This design was run with modified .lib files in place of the original ASAP7 PDK's. Gate delays, capacitances and power were changed (see the excerpt below), so these are not the results of the original ASAP7. The PDK's .lef, .gds and wire RC files are unchanged.

==> config.mk <==
export PLATFORM = asap7
export DESIGN_NAME = mem_arbiter
export DESIGN_NICKNAME = d
export VERILOG_FILES = /design/src/rtl/mem_arb_pkg.sv /design/src/rtl/mem_arb_pick.sv /design/src/rtl/mem_arbiter.sv
export SDC_FILE = /design/constraint.sdc
export NUM_CORES = 1
export LEC_CHECK = 0
export BUFFER_PORTS_ARGS = -buffer_cell BUFx2_ASAP7_75t_R
export CAP_MARGIN = 20
export CORE_MARGIN = 1.5
export CORE_UTILIZATION = 45
export CORNER = TC
export CTS_BUF_LIST = BUFx2_ASAP7_75t_R BUFx4_ASAP7_75t_R BUFx8_ASAP7_75t_R
export CTS_CLUSTER_DIAMETER = 25
export DETAILED_ROUTE_END_ITERATION = 7
export PLACE_DENSITY = 0.73
export SETUP_SLACK_MARGIN = 5.0
export SLEW_MARGIN = 0
export SYNTH_ARGS = -nofsm -noshare
export SYNTH_HDL_FRONTEND = slang
export SYNTH_SLANG_ARGS = --single-unit
export TC_NLDM_LIB_FILES = /design/modified/asap7sc7p5t_AO_RVT_TT_nldm_211120.lib /design/modified/asap7sc7p5t_INVBUF_RVT_TT_nldm_220122.lib /design/modified/asap7sc7p5t_OA_RVT_TT_nldm_211120.lib /design/modified/asap7sc7p5t_SIMPLE_RVT_TT_nldm_211120.lib /design/modified/asap7sc7p5t_SEQ_RVT_TT_nldm_220123.lib
==> constraint.sdc <==
# times in ps, capacitances in fF
create_clock -name clk -period 435 [get_ports clk]
set_clock_uncertainty 15 [all_clocks]
set_input_delay 43.5 -clock clk [delete_from_list [all_inputs] [get_ports clk]]
set_output_delay 43.5 -clock clk [all_outputs]
set_load 2 [all_outputs]
==> src/rtl/mem_arb_pkg.sv <==
// Shared types and constants for the two-port memory arbiter.
// Holds FSM/grant enums, the latched request bundle and watchdog limits.
package mem_arb_pkg;

  localparam int ADDR_W         = 25;
  localparam int DATA_W         = 32;
  localparam int TIMEOUT_CYCLES = 255;
  localparam int WD_W           = 8;

  localparam logic [DATA_W-1:0] TIMEOUT_DATA = 32'hDEADBEEF;
  localparam logic [WD_W-1:0]   WD_MAX       = WD_W'(TIMEOUT_CYCLES);

  typedef enum logic [1:0] {
    ST_IDLE,
    ST_BUSY,
    ST_DONE
  } state_e;

  typedef enum logic {
    GNT_INSTR,
    GNT_DATA
  } gnt_e;

  typedef enum logic [1:0] {
    OP_BYTE,
    OP_HALF,
    OP_TRI,
    OP_WORD
  } oplen_e;

  typedef struct packed {
    gnt_e              gnt;
    logic              rw;
    oplen_e            oplen;
    logic              uns;
    logic [ADDR_W-1:0] addr;
    logic [DATA_W-1:0] wdata;
  } req_t;

endpackage

==> src/rtl/mem_arb_pick.sv <==
// Combinational grant selection between instruction and data requests.
// On contention the port named by prio_i wins; a lone request always wins.
module mem_arb_pick
  import mem_arb_pkg::*;
(
  input  logic instr_en_i,
  input  logic data_en_i,
  input  gnt_e prio_i,
  output logic any_o,
  output gnt_e gnt_o
);

  // pick the winner from the two enables and the priority hint
  always_comb begin
    any_o = instr_en_i | data_en_i;
    gnt_o = GNT_DATA;
    unique case (1'b1)
      (instr_en_i && data_en_i):  gnt_o = prio_i;
      (data_en_i && !instr_en_i): gnt_o = GNT_DATA;
      (instr_en_i && !data_en_i): gnt_o = GNT_INSTR;
      default:                    gnt_o = GNT_DATA;
    endcase
  end

endmodule

==> src/rtl/mem_arbiter.sv <==
// Two-port (instr/data) arbiter onto one memory backend with a watchdog.
// Define MEM_ARB_ROUND_ROBIN_EN for round-robin; otherwise data always wins.
module mem_arbiter
  import mem_arb_pkg::*;
(
  input  logic              clk,
  input  logic              rst_n,
  input  logic              instr_enable_i,
  input  logic [ADDR_W-1:0] instr_addr_i,
  output logic              instr_valid_o,
  output logic [DATA_W-1:0] instr_result_o,
  input  logic              data_enable_i,
  input  logic              data_rw_i,
  input  logic [1:0]        data_oplen_i,
  input  logic              data_unsigned_i,
  input  logic [ADDR_W-1:0] data_addr_i,
  input  logic [DATA_W-1:0] data_wdata_i,
  output logic              data_valid_o,
  output logic [DATA_W-1:0] data_result_o,
  output logic              mem_req_o,
  output logic              mem_rw_o,
  output logic [1:0]        mem_oplen_o,
  output logic              mem_unsigned_o,
  output logic [ADDR_W-1:0] mem_addr_o,
  output logic [DATA_W-1:0] mem_wdata_o,
  input  logic              mem_done_i,
  input  logic [DATA_W-1:0] mem_rdata_i,
  output logic              mem_timeout_o
);

  state_e            state_q, state_d;
  req_t              req_q, req_d;
  logic [WD_W-1:0]   wd_q, wd_d;
  logic              to_q, to_d;
  logic [DATA_W-1:0] ires_q, ires_d;
  logic [DATA_W-1:0] dres_q, dres_d;

  logic any;
  gnt_e pick_gnt;
  gnt_e prio;

`ifdef MEM_ARB_ROUND_ROBIN_EN
  gnt_e prio_q, prio_d;

  // after every grant, favour the other port next time
  always_comb begin
    prio_d = prio_q;
    if (state_q == ST_IDLE && any)
      prio_d = (pick_gnt == GNT_DATA) ? GNT_INSTR : GNT_DATA;
  end

  // round-robin pointer register
  always_ff @(posedge clk or negedge rst_n) begin
    if (!rst_n) prio_q <= GNT_DATA;
    else        prio_q <= prio_d;
  end

  assign prio = prio_q;
`else
  assign prio = GNT_DATA;
`endif

  mem_arb_pick u_pick (
    .instr_en_i (instr_enable_i),
    .data_en_i  (data_enable_i),
    .prio_i     (prio),
    .any_o      (any),
    .gnt_o      (pick_gnt)
  );

  // next-state, request latch, watchdog and result capture
  always_comb begin
    state_d = state_q;
    req_d   = req_q;
    wd_d    = wd_q;
    to_d    = 1'b0;
    ires_d  = ires_q;
    dres_d  = dres_q;
    unique case (state_q)
      ST_IDLE: begin
        wd_d = '0;
        if (any) begin
          state_d = ST_BUSY;
          if (pick_gnt == GNT_DATA) begin
            req_d.gnt   = GNT_DATA;
            req_d.rw    = data_rw_i;
            req_d.oplen = oplen_e'(data_oplen_i);
            req_d.uns   = data_unsigned_i;
            req_d.addr  = data_addr_i;
            req_d.wdata = data_wdata_i;
          end else begin
            req_d.gnt   = GNT_INSTR;
            req_d.rw    = 1'b0;
            req_d.oplen = OP_WORD;
            req_d.uns   = 1'b1;
            req_d.addr  = instr_addr_i;
            req_d.wdata = '0;
          end
        end
      end
      ST_BUSY: begin
        if (mem_done_i) begin
          state_d = ST_DONE;
          if (req_q.gnt == GNT_DATA) dres_d = mem_rdata_i;
          else                       ires_d = mem_rdata_i;
        end else if (wd_q == WD_MAX) begin
          state_d = ST_DONE;
          to_d    = 1'b1;
          if (req_q.gnt == GNT_DATA) dres_d = TIMEOUT_DATA;
          else                       ires_d = TIMEOUT_DATA;
        end else begin
          wd_d = wd_q + 8'd1;
        end
      end
      ST_DONE: state_d = ST_IDLE;
      default: state_d = ST_IDLE;
    endcase
  end

  // state and datapath registers
  always_ff @(posedge clk or negedge rst_n) begin
    if (!rst_n) begin
      state_q <= ST_IDLE;
      req_q   <= '0;
      wd_q    <= '0;
      to_q    <= 1'b0;
      ires_q  <= '0;
      dres_q  <= '0;
    end else begin
      state_q <= state_d;
      req_q   <= req_d;
      wd_q    <= wd_d;
      to_q    <= to_d;
      ires_q  <= ires_d;
      dres_q  <= dres_d;
    end
  end

  assign mem_req_o      = (state_q == ST_BUSY);
  assign mem_rw_o       = req_q.rw;
  assign mem_oplen_o    = req_q.oplen;
  assign mem_unsigned_o = req_q.uns;
  assign mem_addr_o     = req_q.addr;
  assign mem_wdata_o    = req_q.wdata;
  assign mem_timeout_o  = to_q;

  assign instr_valid_o  = (state_q == ST_DONE) && (req_q.gnt == GNT_INSTR);
  assign data_valid_o   = (state_q == ST_DONE) && (req_q.gnt == GNT_DATA);
  assign instr_result_o = ires_q;
  assign data_result_o  = dres_q;

endmodule

==> asap7_excerpts/config.mk <==
# Some lines of asap7/config.mk
# A value set with ?= is a default, which the design's own settings replace.
export DONT_USE_CELLS          = *x1p*_ASAP7* *xp*_ASAP7*
export DONT_USE_CELLS          += SDF* ICG*
export PLACE_DENSITY ?= 0.60
export MIN_ROUTING_LAYER       ?= M2
export MIN_CLK_ROUTING_LAYER   ?= M4
export MAX_ROUTING_LAYER       ?= M7
==> asap7_excerpts/tech.lef <==
# Some lines of asap7/lef/asap7_tech_1x_201209.lef
LAYER M2
  TYPE ROUTING ;
  DIRECTION HORIZONTAL ;
  WIDTH 0.018 ;
  PITCH 0.045 0.036 ;
END M2
LAYER M3
  TYPE ROUTING ;
  DIRECTION VERTICAL ;
  PITCH 0.036 ;
  WIDTH 0.018 ;
END M3
LAYER M4
  TYPE ROUTING ;
  DIRECTION HORIZONTAL ;
  PITCH 0.048 ;
  WIDTH 0.024 ;
END M4
LAYER M5
  TYPE ROUTING ;
  DIRECTION VERTICAL ;
  PITCH 0.048 ;
  WIDTH 0.024 ;
END M5
LAYER M6
  TYPE ROUTING ;
  DIRECTION HORIZONTAL ;
  PITCH 0.064 ;
  WIDTH 0.032 ;
END M6
LAYER M7
  TYPE ROUTING ;
  DIRECTION VERTICAL ;
  PITCH 0.064 ;
  WIDTH 0.032 ;
  TYPE ROUTING ;
  DIRECTION VERTICAL ;
END M7
# Some lines of asap7/lef/asap7sc7p5t_28_R_1x_220121a.lef
SITE asap7sc7p5t
  CLASS CORE ;
  SIZE 0.054 BY 0.270 ;
END asap7sc7p5t
==> asap7_excerpts/setRC.tcl <==
# Some lines of asap7/setRC.tcl
# kohm/um and fF/um, for estimates until the routed wires are extracted.
set_layer_rc -layer M2 -resistance 4.62311E-02 -capacitance 1.84542E-01
set_layer_rc -layer M3 -resistance 3.63251E-02 -capacitance 1.53955E-01
set_layer_rc -layer M4 -resistance 2.03083E-02 -capacitance 1.89434E-01
set_layer_rc -layer M5 -resistance 1.93005E-02 -capacitance 1.71593E-01
set_layer_rc -layer M6 -resistance 1.18619E-02 -capacitance 1.76146E-01
set_layer_rc -layer M7 -resistance 1.25311E-02 -capacitance 1.47030E-01
set_wire_rc -signal -resistance 3.23151E-02 -capacitance 1.73323E-01
set_wire_rc -clock -resistance 5.13971E-02 -capacitance 1.44549E-01
==> asap7_excerpts/modified/cells.lib <==
/* modified .lib: these are not the original PDK's values */
/* An excerpt, not the whole library; the values are the modified ones that the flow read. It holds,
   for a selection of cell families, the type with the most total area after synthesis of the first
   run. Some cells of the worst setup path after synthesis of the first run are included. Some of
   that path's arcs have their delay table, with only the index points near the path's slews and
   loads. Of an arc's conditions, only those that set its delay on the path are kept. The other
   tables are samples, cut to their first index points. Units and nominal conditions, the same in
   each file, are given once. Everything else is left out. */
/* /design/modified/asap7sc7p5t_AO_RVT_TT_nldm_211120.lib (modified) */
library (asap7sc7p5t_AO_RVT_TT_nldm_211120) {
  delay_model : table_lookup;
  capacitive_load_unit (1,ff);
  leakage_power_unit : "1pW";
  time_unit : "1ps";
  voltage_unit : "1V";
  nom_voltage : 0.7;
  lu_table_template (delay_template_7x7_x1) {
    variable_1 : input_net_transition;
    variable_2 : total_output_net_capacitance;
  }
  power_lut_template (power_template_7x7_x1) {
    variable_1 : input_transition_time;
    variable_2 : total_output_net_capacitance;
  }
  cell (AOI22x1_ASAP7_75t_R) {
    area : 0.1458;
    leakage_power () {
      value : 306.835;
    }
    pin (Y) {
      direction : output;
      function : "(!A1 * !B1) + (!A1 * !B2) + (!A2 * !B1) + (!A2 * !B2)";
      max_capacitance : 46.08;
      timing () {
        related_pin : "A2";
        timing_sense : negative_unate;
        timing_type : combinational;
        when : "(A1 * !B1 * B2)";
        cell_rise (delay_template_7x7_x1) {
          index_1 ("10, 20, 40");
          index_2 ("0.72, 1.44");
          values ( \
            "23.2478, 28.6025", \
            "28.8729, 34.2061", \
            "37.2351, 44.3557" \
          );
        }
      }
      internal_power () {
        related_pin : "B2";
        when : "(!A1 * !A2 * B1)";
        rise_power (power_template_7x7_x1) {
          index_1 ("5, 10, 20");
          index_2 ("0.72, 1.44, 2.88");
          values ( \
            "0.505054, 0.509819, 0.514095", \
            "0.495335, 0.501233, 0.507436", \
            "0.486785, 0.491718, 0.498032" \
          );
        }
      }
    }
    pin (A1) {
      direction : input;
      capacitance : 1.06054;
      rise_capacitance : 1.06054;
      fall_capacitance : 1.04315;
    }
    pin (A2) {
      direction : input;
      capacitance : 1.19342;
      rise_capacitance : 1.19336;
      fall_capacitance : 1.19342;
    }
    pin (B1) {
      direction : input;
      capacitance : 0.96768;
      rise_capacitance : 0.96768;
      fall_capacitance : 0.966747;
    }
    pin (B2) {
      direction : input;
      capacitance : 1.11014;
      rise_capacitance : 1.09627;
      fall_capacitance : 1.11014;
    }
  }
}
/* /design/modified/asap7sc7p5t_INVBUF_RVT_TT_nldm_220122.lib (modified) */
library (asap7sc7p5t_INVBUF_RVT_TT_nldm_211120) {
  lu_table_template (delay_template_7x7_x1) {
    variable_1 : input_net_transition;
    variable_2 : total_output_net_capacitance;
  }
  power_lut_template (power_template_7x7_x1) {
    variable_1 : input_transition_time;
    variable_2 : total_output_net_capacitance;
  }
  cell (BUFx2_ASAP7_75t_R) {
    area : 0.0729;
    leakage_power () {
      value : 234.653;
    }
    pin (Y) {
      direction : output;
      function : "A";
      max_capacitance : 92.16;
    }
    pin (A) {
      direction : input;
      capacitance : 0.55565;
      rise_capacitance : 0.55565;
      fall_capacitance : 0.555599;
    }
  }
  cell (BUFx3_ASAP7_75t_R) {
    area : 0.08748;
    pin (Y) {
      direction : output;
      function : "A";
      max_capacitance : 92.16;
      timing () {
        related_pin : "A";
        timing_sense : positive_unate;
        timing_type : combinational;
        cell_fall (delay_template_7x7_x1) {
          index_1 ("10, 20, 40");
          index_2 ("1.44, 2.88, 5.76, 11.52, 23.04");
          values ( \
            "17.9662, 20.1551, 23.8371, 30.3763, 42.8197", \
            "21.582, 23.7517, 27.4133, 33.7866, 46.2186", \
            "27.664, 29.9464, 33.7295, 40.293, 52.6078" \
          );
        }
      }
    }
    pin (A) {
      direction : input;
      capacitance : 0.654774;
      rise_capacitance : 0.654774;
      fall_capacitance : 0.654749;
    }
  }
  cell (INVx1_ASAP7_75t_R) {
    area : 0.04374;
    leakage_power () {
      value : 64.9717;
    }
    pin (Y) {
      direction : output;
      function : "!A";
      max_capacitance : 46.08;
      timing () {
        related_pin : "A";
        timing_sense : negative_unate;
        timing_type : combinational;
        cell_rise (delay_template_7x7_x1) {
          index_1 ("5, 10");
          index_2 ("0.72, 1.44, 2.88");
          values ( \
            "7.87415, 11.219, 17.7561", \
            "9.91727, 13.2421, 19.7367" \
          );
        }
      }
      internal_power () {
        related_pin : "A";
        rise_power (power_template_7x7_x1) {
          index_1 ("5, 10, 20");
          index_2 ("0.72, 1.44");
          values ( \
            "0.198169, 0.203354", \
            "0.189466, 0.194358", \
            "0.186415, 0.189507" \
          );
        }
      }
    }
    pin (A) {
      direction : input;
      capacitance : 0.892696;
      rise_capacitance : 0.892696;
      fall_capacitance : 0.892292;
    }
  }
}
/* /design/modified/asap7sc7p5t_OA_RVT_TT_nldm_211120.lib (modified) */
library (asap7sc7p5t_OA_RVT_TT_nldm_211120) {
  lu_table_template (delay_template_7x7_x1) {
    variable_1 : input_net_transition;
    variable_2 : total_output_net_capacitance;
  }
  cell (OA211x2_ASAP7_75t_R) {
    area : 0.11664;
    leakage_power () {
      value : 190.135;
    }
    pin (Y) {
      direction : output;
      function : "(A1 * B * C) + (A2 * B * C)";
      max_capacitance : 92.16;
    }
    pin (A1) {
      direction : input;
      capacitance : 0.507616;
      rise_capacitance : 0.502448;
      fall_capacitance : 0.507616;
    }
    pin (A2) {
      direction : input;
      capacitance : 0.537584;
      rise_capacitance : 0.537317;
      fall_capacitance : 0.537584;
    }
    pin (B) {
      direction : input;
      capacitance : 0.409564;
      rise_capacitance : 0.409564;
      fall_capacitance : 0.403051;
    }
    pin (C) {
      direction : input;
      capacitance : 0.420632;
      rise_capacitance : 0.420632;
      fall_capacitance : 0.41169;
    }
  }
  cell (OA21x2_ASAP7_75t_R) {
    area : 0.10206;
    pin (Y) {
      direction : output;
      function : "(A1 * B) + (A2 * B)";
      max_capacitance : 92.16;
      timing () {
        related_pin : "A1";
        timing_sense : positive_unate;
        timing_type : combinational;
        cell_fall (delay_template_7x7_x1) {
          index_1 ("5, 10, 20");
          index_2 ("1.44, 2.88");
          values ( \
            "31.9712, 36.6431", \
            "33.6565, 38.3154", \
            "37.0381, 41.6916" \
          );
        }
      }
    }
    pin (A1) {
      direction : input;
      capacitance : 0.576871;
      rise_capacitance : 0.569031;
      fall_capacitance : 0.576871;
    }
    pin (A2) {
      direction : input;
      capacitance : 0.608287;
      rise_capacitance : 0.607281;
      fall_capacitance : 0.608287;
    }
    pin (B) {
      direction : input;
      capacitance : 0.59556;
      rise_capacitance : 0.59556;
      fall_capacitance : 0.587715;
    }
  }
}
/* /design/modified/asap7sc7p5t_SIMPLE_RVT_TT_nldm_211120.lib (modified) */
library (asap7sc7p5t_SIMPLE_RVT_TT_nldm_211120) {
  lu_table_template (delay_template_7x7_x1) {
    variable_1 : input_net_transition;
    variable_2 : total_output_net_capacitance;
  }
  cell (AND3x1_ASAP7_75t_R) {
    area : 0.08748;
    leakage_power () {
      value : 180.36;
    }
    pin (Y) {
      direction : output;
      function : "(A * B * C)";
      max_capacitance : 46.08;
      timing () {
        related_pin : "A";
        timing_sense : positive_unate;
        timing_type : combinational;
        cell_rise (delay_template_7x7_x1) {
          index_1 ("5, 10");
          index_2 ("0.72, 1.44");
          values ( \
            "33.5119, 39.299", \
            "35.4945, 41.3539" \
          );
        }
      }
    }
    pin (A) {
      direction : input;
      capacitance : 0.772579;
      rise_capacitance : 0.771724;
      fall_capacitance : 0.772579;
    }
    pin (B) {
      direction : input;
      capacitance : 0.72445;
      rise_capacitance : 0.72445;
      fall_capacitance : 0.708842;
    }
    pin (C) {
      direction : input;
      capacitance : 0.7235;
      rise_capacitance : 0.7235;
      fall_capacitance : 0.706453;
    }
  }
  cell (NAND2x1_ASAP7_75t_R) {
    area : 0.08748;
    leakage_power () {
      value : 111.307;
    }
    pin (Y) {
      direction : output;
      function : "(!A) + (!B)";
      max_capacitance : 46.08;
      timing () {
        related_pin : "A";
        timing_sense : negative_unate;
        timing_type : combinational;
        cell_rise (delay_template_7x7_x1) {
          index_1 ("5, 10");
          index_2 ("0.72, 1.44");
          values ( \
            "15.7732, 20.2788", \
            "18.3806, 23.0341" \
          );
        }
      }
    }
    pin (A) {
      direction : input;
      capacitance : 1.19812;
      rise_capacitance : 1.19812;
      fall_capacitance : 1.1543;
    }
    pin (B) {
      direction : input;
      capacitance : 1.1983;
      rise_capacitance : 1.1965;
      fall_capacitance : 1.1983;
    }
  }
  cell (NOR2x1_ASAP7_75t_R) {
    area : 0.08748;
    leakage_power () {
      value : 96.8341;
    }
    pin (Y) {
      direction : output;
      function : "(!A * !B)";
      max_capacitance : 46.08;
      timing () {
        related_pin : "A";
        timing_sense : negative_unate;
        timing_type : combinational;
        cell_rise (delay_template_7x7_x1) {
          index_1 ("5, 10, 20");
          index_2 ("0.72, 1.44, 2.88");
          values ( \
            "15.2887, 19.9104, 29.0153", \
            "17.7655, 22.4238, 31.576", \
            "21.6981, 26.8815, 36.0828" \
          );
        }
      }
    }
    pin (A) {
      direction : input;
      capacitance : 0.961306;
      rise_capacitance : 0.925193;
      fall_capacitance : 0.961306;
    }
    pin (B) {
      direction : input;
      capacitance : 0.976493;
      rise_capacitance : 0.976493;
      fall_capacitance : 0.974122;
    }
  }
  cell (OR2x2_ASAP7_75t_R) {
    area : 0.08748;
    leakage_power () {
      value : 222.275;
    }
    pin (Y) {
      direction : output;
      function : "(A) + (B)";
      max_capacitance : 92.16;
    }
    pin (A) {
      direction : input;
      capacitance : 0.597926;
      rise_capacitance : 0.58464;
      fall_capacitance : 0.597926;
    }
    pin (B) {
      direction : input;
      capacitance : 0.614502;
      rise_capacitance : 0.614502;
      fall_capacitance : 0.61308;
    }
  }
  cell (OR5x1_ASAP7_75t_R) {
    area : 0.11664;
    pin (Y) {
      direction : output;
      function : "(A) + (B) + (C) + (D) + (E)";
      max_capacitance : 46.08;
      timing () {
        related_pin : "B";
        timing_sense : positive_unate;
        timing_type : combinational;
        cell_fall (delay_template_7x7_x1) {
          index_1 ("40, 80");
          index_2 ("0.72, 1.44");
          values ( \
            "65.5631, 71.7068", \
            "76.1516, 82.5621" \
          );
        }
      }
    }
    pin (A) {
      direction : input;
      capacitance : 0.60966;
      rise_capacitance : 0.60966;
      fall_capacitance : 0.60805;
    }
    pin (B) {
      direction : input;
      capacitance : 0.554207;
      rise_capacitance : 0.540624;
      fall_capacitance : 0.554207;
    }
    pin (C) {
      direction : input;
      capacitance : 0.552247;
      rise_capacitance : 0.538275;
      fall_capacitance : 0.552247;
    }
    pin (D) {
      direction : input;
      capacitance : 0.55299;
      rise_capacitance : 0.539308;
      fall_capacitance : 0.55299;
    }
    pin (E) {
      direction : input;
      capacitance : 0.597014;
      rise_capacitance : 0.582341;
      fall_capacitance : 0.597014;
    }
  }
  cell (TIEHIx1_ASAP7_75t_R) {
    area : 0.04374;
    leakage_power () {
      value : 1.04343;
    }
    pin (H) {
      direction : output;
      function : "1";
    }
  }
}
/* /design/modified/asap7sc7p5t_SEQ_RVT_TT_nldm_220123.lib (modified) */
library (asap7sc7p5t_SEQ_RVT_TT_nldm_220123) {
  lu_table_template (delay_template_7x7) {
    variable_1 : input_net_transition;
    variable_2 : total_output_net_capacitance;
  }
  power_lut_template (passive_power_template_7x1) {
    variable_1 : input_transition_time;
  }
  cell (DFFASRHQNx1_ASAP7_75t_R) {
    area : 0.37908;
    leakage_power () {
      value : 277.013;
    }
    pin (QN) {
      direction : output;
      function : "IQN";
      max_capacitance : 46.08;
      timing () {
        related_pin : "CLK";
        timing_sense : non_unate;
        timing_type : rising_edge;
        cell_fall (delay_template_7x7) {
          index_1 ("5, 10");
          index_2 ("1.44, 2.88, 5.76");
          values ( \
            "74.9916, 86.7088, 104.032", \
            "77.2167, 88.9396, 106.263" \
          );
        }
      }
    }
    pin (CLK) {
      direction : input;
      capacitance : 0.472157;
      rise_capacitance : 0.472157;
      fall_capacitance : 0.470318;
      internal_power () {
        when : "(!D * !RESETN * !SETN * !QN)";
        rise_power (passive_power_template_7x1) {
          index_1 ("5, 10, 20");
          values ( \
            "0.400521, 0.396162, 0.388842" \
          );
        }
      }
    }
    pin (D) {
      direction : input;
      capacitance : 0.572913;
      rise_capacitance : 0.572913;
      fall_capacitance : 0.56993;
    }
    pin (RESETN) {
      direction : input;
      capacitance : 0.754586;
      rise_capacitance : 0.754586;
      fall_capacitance : 0.75207;
    }
    pin (SETN) {
      direction : input;
      capacitance : 1.10104;
      rise_capacitance : 1.09878;
      fall_capacitance : 1.10104;
    }
    ff (IQN,IQNN) {
      clear : "!SETN";
      clocked_on : "CLK";
      next_state : "!D";
      preset : "!RESETN";
    }
  }
}
The following results are with the modified .lib, not the original.
# Yosys cells after proc, flatten, opt, wreduce, memory -nomap -nowiden
# Index checks and enable logic that the tools add are counted.
op_classes:
  add_sub_neg: 1
  n_eq_ne: 7
  n_mux: 19
  n_bitwise: 2
  reduce_logical: 12
op_table:
  columns: ["cell", "n"]
  rows:
  - ["$mux 32", 8]
  - ["$mux 62", 1]
  - ["$mux 8", 2]
  - ["$pmux 8 s2", 1]
  - ["$reduce_and 3->1", 3]
  - ["$add 8x1->8 const B", 1]
  - ["$eq 8x8->1 const B", 1]
  - ["$mux 2", 3]
  - ["$ne 2x2->1 const B", 3]
  - ["$pmux 2 s2", 1]
  - ["$reduce_and 2->1", 2]
  - ["$reduce_bool 2->1", 2]
  - ["$logic_and 1x1->1", 3]
  - ["$mux 1", 3]
  - ["$ne 3x1->1 const B", 1]
  - ["$eq 2x1->1 const B", 1]
  - ["$eq 2x2->1 const B", 1]
  - ["$logic_not 2->1", 1]
  - ["$logic_not 1->1", 1]
  - ["$not 1->1", 1]
  - ["$or 1x1->1", 1]
word_totals:
  reg_bits: 137
  input_bits: 123
  out_inout_bits: 129
  elab_cells: 52

# Longest topological paths before layout
# Gate-level depths: netlist of the first run.
depth:
  word_depth: 4
  depth_mapped: 7
  mapped_depth_nobuf: 4

# Hierarchy
# A second synthesis of the first run with hierarchy kept.
unflattened:
  hier_cells: 689
  area_unflattened_um2: 97.088
modules_own_cells:
  columns: ["mod", "instances", "cells_each", "area_each_um2", "seq_area_each_um2"]
  rows:
  - ["mem_arbiter", 1, 686, 96.826, 51.934]
  - ["mem_arb_pick", 1, 3, 0.262, 0.000]

# Worst setup path before layout of the first run
# No wires, ideal clock.
synth_path:
  kind: "register to register"
  start: "register wd_q[1]"
  end: "register dres_q[10], in the netlist data_result_o[10]"
  setup_ps: 29.5
  arrival_ps: 366.1
  required_time_ps: 390.5
  path_slack_ps: 24.3
  path_stages_with_launch: 8
  path_buffers: 3
  synth_period_minus_slack_ps: 410.7
  path_cell_list: "DFFASRHQNx1 OR5x1 BUFx3 OA21x2 OR4x1 BUFx3 BUFx6f AOI22x1"
synth_via:
  elab_chain_len: 3
synth_lines:
  columns: ["item", "line_no", "source"]
  rows:
  - ["from (decl)", "mem_arbiter.sv:33", "logic [WD_W-1:0] wd_q, wd_d;"]
  - ["from (signal assigned)", "mem_arbiter.sv:132", "wd_q <= wd_d;"]
  - ["$eq 8x8->1", "mem_arbiter.sv:106", "end else if (wd_q == WD_MAX) begin"]
  - ["$reduce_bool 2->1 (no source line)", null, null]
  - ["$reduce_and 3->1 (no source line)", null, null]
  - ["to (signal assigned)", "mem_arbiter.sv:135", "dres_q <= dres_d;"]
  - ["to (decl)", "mem_arbiter.sv:36", "logic [DATA_W-1:0] dres_q, dres_d;"]
# Every way passes these cells.
# A chain may end at the register's enable or synchronous reset.

# Final worst setup path of the first run
layout_path:
  start: "register wd_q[6]"
  end: "register dres_q[7], in the netlist data_result_o[7]"
# The elaborated chain is that of the path after synthesis.

# The excerpt's cells in the synthesized netlist of the first run
synth_cell_usage:
  columns: ["lib_cell", "n", "area_um2"]
  rows:
  - ["DFFASRHQNx1", 137, 51.934]
  - ["INVx1", 164, 7.173]
  - ["AOI22x1", 49, 7.144]
  - ["BUFx2", 87, 6.342]
  - ["OA211x2", 27, 3.149]
  - ["OR2x2", 24, 2.100]
  - ["AND3x1", 8, 0.700]
  - ["NOR2x1", 7, 0.612]
  - ["OA21x2", 5, 0.510]
  - ["BUFx3", 5, 0.437]
  - ["NAND2x1", 4, 0.350]
  - ["OR5x1", 3, 0.350]
  - ["TIEHIx1", 1, 0.044]
  - ["types not in the excerpt (17)", 109, 12.116]
  - ["total", 630, 92.962]

# Worst setup path after synthesis of the first run, arc by arc
# No wires, ideal clock.
synth_launch:
  kind: "register to register"
  launch_clock_arrival_ps: 0.0
synth_arcs:
  columns: ["lib_cell", "arc", "edge_in_out", "in_slew_ps", "load_cap_fF", "cell_delay_ps", "t_out_ps"]
  rows:
  - ["DFFASRHQNx1", "CLK->QN", "rise->fall", 0.0, 4.32, 93.1, 93.1]
  - ["OR5x1", "B->Y", "fall->fall", 61.0, 0.65, 70.6, 163.7]
  - ["BUFx3", "A->Y", "fall->fall", 22.4, 6.15, 28.6, 192.3]
  - ["OA21x2", "A1->Y", "fall->fall", 18.1, 2.58, 40.1, 232.4]
  - ["OR4x1", "D->Y", "fall->fall", 20.9, 0.65, 53.9, 286.3]
  - ["BUFx3", "A->Y", "fall->fall", 19.7, 5.75, 27.3, 313.6]
  - ["BUFx6f", "A->Y", "fall->fall", 17.2, 11.93, 26.0, 339.5]
  - ["AOI22x1", "A2->Y", "fall->rise", 17.9, 0.57, 26.6, 366.1]
synth_capture:
  arrival_ps: 366.1
  required_time_ps: 390.5
  path_slack_ps: 24.3

The following results are with the modified .lib, not the original.
==> results.toml, run 1 <==
[floorplanning]
num_rows = 52
fp.dieH_um = 17.4
die_x_um = 17.4
ios = 252
core_region_area_um2 = 201
initial_utilization_pct = 46.3
die-area_um2 = 302

[routing]
wl_um = 2290
postRouteAntennaNets = 0
drtIter0Drc = 155
wl_m2_um = 786
m4WireLength_um = 335
wl_m3_um = 1020
dr.pass1.iters = 4
drc = 0
vias = 7341
wl_per_cell_um = 1.96
via_per_inst = 6.30

[setup_path]
cp.arrival_ps = 444
path_cells = "OR3x1 > OA21x2 > OR4x1 > BUFx6f > AOI22x1"
cpMaxStageDelayCell = "DFFASRHQNx1"
cp-end-kind = "register"
cp-start-kind = "register"
r2r_slack_ps = 17
critPathKind = "register to register"
cp_max_fo = 32
cp.required_ps = 461
max_stage_delay_ps = 94

[grt]
grt_use_total_pct = 8.97
grt_pass1_vias = 6804
grt_start_max_net_pins = 62
grt_pass1_wl_um = 3510
grt_overflow = 0

[clock_tree]
clkTransAtPathRegs_ps = 16
clk_path_buf_depth = 2
cts_buffers = 17
root_buffer = "BUFx4"
numClockSinks = 137
cts_tree = "built"
clock_latency_ps = 76
cts_max_level = 4

[yosys]
synth-main-ff-cell = "DFFASRHQNx1"
yosys.cell_types.count = 30
ys_ff_latch = 137
ys_seq_area_share_pct = 55.9
syn_area_per_cell_um2 = 0.148
synth_cells = 630
async_flop_share_pct = 100
yosysWarnings = 1
netlist_area_um2 = 93.0

[hold_path]
hp-class = "input port to register"

[status]
status = "complete, no violations"

[timing]
post-route-min-period_ps = 418
tightest_slew_ps = 132
timing.final.ws_setup_ps = 17.2
rsz0062_at_grt = "false"
slew_headroom_pct = 58.7
final-hold-violation-count = 0
max_freq_mhz = 2390
finalSetupTns_ps = 0
final.period_utilization_pct = 96.0
slew_viol_final = 0
setup_viol = 0

[final_layout]
area_growth_pct = 34.8
drive_gt1_share_pct = 43.2
num_antenna_cells = 0
fin_nets = 1173
stdcell_area_um2 = 125

[placement]
place_ws_ps = 22.8
dp_hpwl_um = 1660
place.gp.congestion = 0.559
port_buffers = 251
place_area_um2 = 115

[power]
ir_drop_mv = 4.69
p_per_area_mw_per_mm2 = 18600
p_leak_nw = 120

[run]
cap_violations = 0
where the power goes:
group / leakage, nW / switching [mW] / total (mW) / internal (mW)
Clock: 7.84 / 0.139 / 0.366 / 0.227
Sequential: 22.9 / 0.0979 / 0.997 / 0.899
Combinational: 89.0 / 0.442 / 0.972 / 0.531
synth_stat cells (4+ instances only):
| library cell | instances | share of area [%] |
|---|---|---|
| OR2x2 | 24 | 2.3 |
| AOI22x1 | 49 | 7.7 |
| AND3x1 | 8 | 0.75 |
| BUFx3 | 5 | 0.47 |
| NAND2x1 | 4 | 0.38 |
| AO22x2 | 6 | 0.94 |
| DFFASRHQNx1 | 137 | 56 |
| NOR2x1 | 7 | 0.66 |
| AND4x1 | 4 | 0.44 |
| AND2x2 | 4 | 0.38 |
| OR3x1 | 6 | 0.56 |
| OA21x2 | 5 | 0.55 |
| AO32x1 | 41 | 5.1 |
| BUFx2 | 87 | 6.8 |
| OA211x2 | 27 | 3.4 |
| AO21x1 | 28 | 2.6 |
| INVx1 | 164 | 7.7 |
timing repair:
action / 4_1_cts / 5_1_grt
setup buffers: 0 / 2
hold endpoints to repair: 159 / 12
setup endpoints to repair: 0 / 8
hold buffers: 76 / 9
per-stage QoR:
stage          hold slack (ps)  cells  util, %  total power, mW
2_1_floorplan             1.20    766        -             1.72
3_3_place_gp              54.0   1048     57.3             1.96
3_5_place_dp              53.5   1048     57.3             1.97
4_1_cts                  0.400   1154     62.0             2.34
5_1_grt                  0.272   1165     62.4             2.41
6_report                  4.53   1165     62.4             2.34
area by class of cell:
class | count | area (um^2)
repair buffers | 362 | 27.2
multi-input cells | 231 | 26.2
clock inverters | 10 | 0.612
well taps | 104 | 3.03
flip-flops and latches | 137 | 51.9
clock buffers | 20 | 3.12
tie cells | 137 | 5.99
inverters | 164 | 7.17
fillers | 1090 | 75.6
routing by layer:
metal  global-route usage [%]  part of all wire [%]  vias up
M7                          0                     0        -
M6                          0                     0        0
M5                       3.39                   6.2        2
M4                       5.07                    15      148
M3                       16.3                    45      615
M2                       19.7                    34     3860
M1                          -                     -     2716
layout by cell type, fill, tap and decap left out, types with 7 or more instances in the layout:
| cell type | synthesis | final |
|---|---|---|
| AND3x1 | 8 | 8 |
| DFFASRHQNx1 | 137 | 137 |
| BUFx3 | 5 | 21 |
| AO32x1 | 41 | 41 |
| AOI22x1 | 49 | 49 |
| TIEHIx1 | 1 | 137 |
| OA211x2 | 27 | 27 |
| BUFx2 | 87 | 337 |
| INVx1 | 164 | 165 |
| BUFx8 | 0 | 17 |
| NOR2x1 | 7 | 7 |
| OR2x2 | 24 | 24 |
| AO21x1 | 28 | 28 |
worst max-delay path, delay by kind of cell (launching register included):
family | cells | cell delay, ps
simple gates | 2 | 124
compound gates | 2 | 99
flops | 1 | 94
buf+inv | 1 | 36
sequential cells by signal, indices dropped and copies added (netlist names):
register,cells
instr_result_o,32
mem_timeout_o,1
state_q,2
mem_addr_o,25
mem_rw_o,1
mem_unsigned_o,1
mem_oplen_o,2
data_result_o,32
wd_q,8
mem_wdata_o,32
req_q,1
cell families (layout without fill, tap and decap cells):
group / Yosys count / after routing / share of synthesized area (%)
AO/OA/AOI/OAI: 167 / 167 / 22.0
buffers and inverters: 261 / 556 / 15.9
flip-flops: 137 / 137 / 55.9
other: 1 / 137 / 0.0471
AND/OR/NAND/NOR: 64 / 64 / 6.26
final timing paths:
| kind | from | end | cells after the start |
|---|---|---|---|
| setup / recovery | wd_q[6] | data_result_o[7] | 5 |
| hold / removal | mem_rdata_i[22] | data_result_o[22] | 3 |
| setup reg to reg | wd_q[6] | data_result_o[7] | 5 |
| hold reg to reg | wd_q[7] | wd_q[7] | 1 |
| max in group asynchronous | rst_n | instr_result_o[22] | 5 |
| min in group asynchronous | rst_n | wd_q[3] | 5 |
Note: power is estimated with default switching activity, not from simulation.
==> run 2: changes to the inputs <==
ABC_AREA = 1   (was unset)
PLACE_DENSITY = 0.72   (was 0.73)
SETUP_SLACK_MARGIN = 15.0   (was 5.0)
The following results are with the modified .lib, not the original.
==> run 2 against run 1 <==
Via count grew 8.6%. Utilization decreased by 0.61 points. Die area grew 8.8%. First-iteration DRC count decreased by 2.6%. Sequential share of layout area decreased by 3.9 points. Flip-flop and latch count is the same. Critical path depth up 3. Clock power increased by 4%. Sequential power about the same. Cell count grew 11%. Critical path type unchanged. Largest power group is now combinational cells.
==> results.toml, run 2 <==
[grt]
grt_pass1_wl_um = 3870
grt_pass1_vias = 7555
grt_use_total_pct = 9.13
grt_overflow = 0
grt_start_max_net_pins = 58

[setup_path]
critPathKind = "register to register"
cp.required_ps = 471
cp-start-kind = "register"
r2r-start = "wd_q[0]"
cpMaxStageDelayCell = "DFFASRHQNx1"
cpLargestDelayFamily = "simple AND/OR/NAND/NOR gates"
path_cells = "NOR2x2 > NAND2x2 > BUFx3 > OAI21x1 > INVx1 > OAI21x1 > NOR2x1 > NOR2x1"
cp-end-kind = "register"
reg2reg_to = "wd_q[1]"
max_stage_delay_ps = 91
cp_max_fo = 9
cp.arrival_ps = 435
cp_num_buf_inv = 2
r2r_slack_ps = 36
reg2reg_depth = 8

[final_layout]
final_cell_mix = "BUFx2, INVx1, DFFASRHQNx1, TIEHIx1, OAI21x1"
layout_commonest_cell = "BUFx2"
multiInputGateArea_um2 = 36.2
filler_cell_count = 1156
drive_gt1_share_pct = 41.6
num_antenna_cells = 0
fin_nets = 1294
area_growth_pct = 34.3
post-route-util_pct = 61.8
layout.area.seq_um2 = 51.9

[placement]
place.gp.congestion = 0.540
dp_hpwl_um = 1780
port_buffers = 251

[clock_tree]
cts_tree = "built"
cts_max_level = 4
clk_path_buf_depth = 2
cts_buffers = 17
clkTransAtPathRegs_ps = 18
root_buffer = "BUFx4"
clock_latency_ps = 76
numClockSinks = 137

[yosys]
ys_seq_area_share_pct = 50.5
yosysWarnings = 1
ys_ff_latch = 137
yosys.cell_types.count = 24
synth_common_cells = "INVx1, DFFASRHQNx1, OAI21x1, BUFx2, AO22x1"
async_flop_share_pct = 100
synth-main-ff-cell = "DFFASRHQNx1"
syn_area_per_cell_um2 = 0.142
synth_area_leaders = "DFFASRHQNx1, OAI21x1, AO22x1"
synth_most_common_cell = "INVx1"
netlist_area_um2 = 103
synth_top_area_share_pct = 50.5
synth_top_area_cell = "DFFASRHQNx1"
synth_cells = 723

[power]
power.total_mw = 2.66
ir_drop_mv = 5.78
p_per_area_mw_per_mm2 = 19200
p_leak_nw = 125

[timing]
tightest_slew_ps = 175
slew_headroom_pct = 45.3
finalHoldWorstSlack_ps = 4.16
final-hold-violation-count = 0
rsz0062_at_grt = "false"
setup_viol = 0
post-route-min-period_ps = 399
max_freq_mhz = 2500
final.period_utilization_pct = 91.8
slew_viol_final = 0

[hold_path]
hp-class = "input port to register"
hp-start = "mem_rdata_i[9]"
min_to = "data_result_o[9]"
holdPathStages = 4

[routing]
wl_m3_um = 1160
drc = 0
wl_um = 2500
drtIter0Drc = 151
wl_m2_um = 843
via_per_inst = 6.16
postRouteAntennaNets = 0
vias = 7973
dr.pass1.iters = 4
wl_per_cell_um = 1.93
m4WireLength_um = 349

[floorplanning]
die-area_um2 = 328
die_x_um = 18.1
ios = 252
num_rows = 55
initial_utilization_pct = 46.0
core_region_area_um2 = 224
fp.dieH_um = 18.1

[run]
cap_violations = 0

[status]
status = "complete, no violations"
run 2: worst register-to-register path, stage delays in order (launching register included):
cell and delay (ps):
DFFASRHQNx1 91, NOR2x2 42, NAND2x2 28, BUFx3 36, OAI21x1 23, INVx1 14
OAI21x1 50, NOR2x1 49, NOR2x1 26
run 2: kinds of logic (layout without fill, tap and decap cells):
kind of cell / after synthesis / count (layout) / share of synthesized area, %
AO/OA/AOI/OAI: 221 / 221 / 25.6
buffers and inverters: 257 / 582 / 14.3
flip-flops: 137 / 137 / 50.5
other: 1 / 137 / 0.0425
AND/OR/NAND/NOR: 107 / 107 / 9.61
run 2: worst max-delay path by stage:
stage,start,endpoint,slack [ps],cells past startpoint
finish,wd_q[0],wd_q[1],36,8
global route,wd_q[0],wd_q[2],17,8
CTS,wd_q[0],wd_q[1],17,8
detailed placement,wd_q[4],instr_result_o[28],-48,7
global placement,wd_q[4],instr_result_o[26],-42,7
floorplan,wd_q[0],instr_result_o[3],-40,9
run 2: timing repair:
action,4_1_cts,5_1_grt
pin swaps,2,2
hold buffers,90,17
setup endpoints to repair,62,57
setup buffers,3,2
endpoints found under the hold margin,157,20
run 2: cell type report:
type                       count  area share, %
inverter                     158           5.10
clock buffer                  17           2.10
tap                          110           2.32
multi-input combinational    328           26.2
sequential                   137           37.6
timing repair buffer         392           21.6
tie                          137           4.34
clock inverter                15          0.728
run 2: report_power, final:
part           leakage [nW]  internal [mW]  switching, mW
clock network          8.04          0.224          0.157
registers              22.4          0.925         0.0870
logic                  94.9          0.664          0.602
run 2: stage by stage:
| step | worst slack (ps) | instances | TNS (ps) | instance area [um^2] |
|---|---|---|---|---|
| after global routing | 17.0 | 1294 | 0 | 138 |
| after floorplan | -40.5 | 859 | -1638 | 109 |
| after CTS | 16.8 | 1275 | 0 | 137 |
| after global placement | -42.1 | 1150 | -982 | 126 |
| after detailed placement | -48.3 | 1150 | -1101 | 126 |
| final | 35.8 | 1294 | 0 | 138 |
run 2: per-layer routing:
| layer | vias up | track usage (%) | share of wire, % |
|---|---|---|---|
| M1 | 3000 | - | - |
| M2 | 4228 | 19.9 | 34 |
| M3 | 602 | 17.3 | 47 |
| M5 | 2 | 3.27 | 5.6 |
| M7 | - | 0 | 0 |
| M6 | 0 | 0 | 0 |
| M4 | 141 | 4.66 | 14 |
==> run 3: changes to the inputs <==
clock period = 384 ps   (was 435 ps; I/O delays follow)
The following results are with the modified .lib, not the original.
==> run 3 against run 2 <==
Combinational power up 23%. Die area unchanged. First-iteration DRC count down 14%. Total power grew 18%. Clock power rose by 15%. Sequential power is 13% higher. Critical path depth up 1. Clock-buffer cell count increased by 1. Largest power group unchanged. Non-clock buffer count up 48. Setup slack got worse by 35 ps. Flip-flop and latch count did not move. Final area increased by 4.1%.
==> results.toml, run 3 (synthesized netlist as in run 2, its figures left out) <==
[setup_path]
critPathKind = "register to register"
cp-end-kind = "register"
cp_max_fo = 10
cp.required_ps = 416
reg2reg_to = "data_result_o[10]"
r2r_slack_ps = 0.4
cp-start-kind = "register"
cp.arrival_ps = 416
r2r-start = "wd_q[4]"
reg2reg_depth = 9

[timing]
slew_headroom_pct = 19.3
post-route-min-period_ps = 384
max_freq_mhz = 2610
final-hold-violation-count = 0
finalHoldWorstSlack_ps = 3.08
tightest_slew_ps = 258
timing.final.ws_setup_ps = 0.434
slew_viol_final = 0
setup_viol = 0
rsz0062_at_grt = "true"
final.period_utilization_pct = 99.9

[placement]
port_buffers = 251
place_area_um2 = 127
place.gp.congestion = 0.551
dp_hpwl_um = 1830
place_ws_ps = -6.00

[floorplanning]
die-area_um2 = 328
die_x_um = 18.1
num_rows = 55
initial_utilization_pct = 46.0
fp.dieH_um = 18.1
core_region_area_um2 = 224
ios = 252

[hold_path]
min_to = "data_result_o[30]"
hp-class = "input port to register"
hp-start = "mem_rdata_i[30]"
holdPathStages = 4

[final_layout]
area_growth_pct = 39.8
layout_commonest_cell = "BUFx2"
drive_gt1_share_pct = 44.8
fin_nets = 1343
stdcell_area_um2 = 144
final_cell_mix = "BUFx2, INVx1, DFFASRHQNx1, TIEHIx1, OAI21x1"
num_antenna_cells = 0
post-route-util_pct = 64.3

[grt]
grt_start_max_net_pins = 57
grt_pass1_wl_um = 3990
grt_use_total_pct = 9.46
grt_overflow = 0
grt_pass1_vias = 7920

[power]
p_leak_nw = 140
p_per_area_mw_per_mm2 = 21800
ir_drop_mv = 6.99

[routing]
wl_m2_um = 865
dr.pass1.iters = 4
via_per_inst = 6.10
m4WireLength_um = 367
wl_m3_um = 1190
vias = 8188
postRouteAntennaNets = 0
drc = 0
drtIter0Drc = 130
wl_um = 2560
wl_per_cell_um = 1.91

[run]
cap_violations = 0

[clock_tree]
numClockSinks = 137
cts_buffers = 17
clock_latency_ps = 77
cts_max_level = 4
clkTransAtPathRegs_ps = 17
clk_path_buf_depth = 2
cts_tree = "built"
root_buffer = "BUFx4"

[status]
status = "complete, no violations"
[run 3: cell count changes in the layout (fill, tap and decap cells not counted), moves of 2 or more]
| cell | previous run | this run |
|---|---|---|
| BUFx2 | 356 | 379 |
| BUFx6f | 6 | 18 |
| BUFx3 | 27 | 38 |
| NOR2x1 | 44 | 38 |
| NOR2x2 | 4 | 10 |
| BUFx12f | 0 | 3 |
| INVx1 | 155 | 153 |
| NAND2x1 | 7 | 5 |
| NAND2x2 | 1 | 3 |
[run 3: final cells by class]
class,count,area [um^2]
Sequential cell,137,51.9
Multi-Input combinational cell,328,36.7
Tie cell,137,5.99
Inverter,158,7.14
Tap cell,110,3.21
Fill cell,1154,80.0
Timing Repair inverter,1,0.146
Timing Repair Buffer,440,34.7
Clock inverter,14,1.01
Clock buffer,18,2.97
[run 3: worst max-delay path by stage]
| stage | start | slack, ps | end |
|---|---|---|---|
| final | wd_q[4] | 0.4 | data_result_o[10] |
| after CTS | wd_q[4] | 4 | data_result_o[10] |
| after detailed placement | wd_q[4] | -6 | instr_result_o[0] |
| after floorplan | wd_q[0] | -91 | instr_result_o[3] |
| after global placement | wd_q[4] | 2 | instr_result_o[26] |
| after global routing | wd_q[4] | -12 | data_result_o[7] |
[run 3: per-stage QoR]
stage                     setup TNS (ps)  std cells  total power [mW]
after CTS                              0       1330              3.10
after detailed placement            -107       1164              2.60
after global placement                 0       1164              2.59
final                                  0       1343              3.14
after floorplan                    -5153        859              2.24
after global routing                -462       1343              3.24
[run 3: metal layers]
layer	GRT usage [%]	part of all wire, %	vias up
M2	20.4	34	4349
M4	4.72	14	141
M7	0	0	-
M5	3.51	5.4	0
M3	18.1	46	600
M6	0	0	0
M1	-	-	3098
[run 3: what timing repair did]
item	in CTS	in global routing
endpoints found under the setup margin	71	131
hold endpoints to repair	156	4
gates cloned	0	1
resized for setup	12	17
setup buffers	9	11
hold buffers	125	3
pin swaps	11	18
[run 3: critical path, cell delays in order, from the launching register on]
cell	delay, ps
DFFASRHQNx1	84
NOR2x1	39
NAND2x1	34
NOR2x2	28
OAI21x1	24
BUFx6f	29
NOR2x2	28
INVx3	20
BUFx6f	26
OAI21x1	21
[run 3: report_power, final]
| group | internal [mW] | total, mW | switching [mW] |
|---|---|---|---|
| clock network | 0.258 | 0.440 | 0.181 |
| logic | 0.844 | 1.56 | 0.712 |
| registers | 1.05 | 1.14 | 0.0972 |
| total | 2.15 | 3.14 | 0.991 |
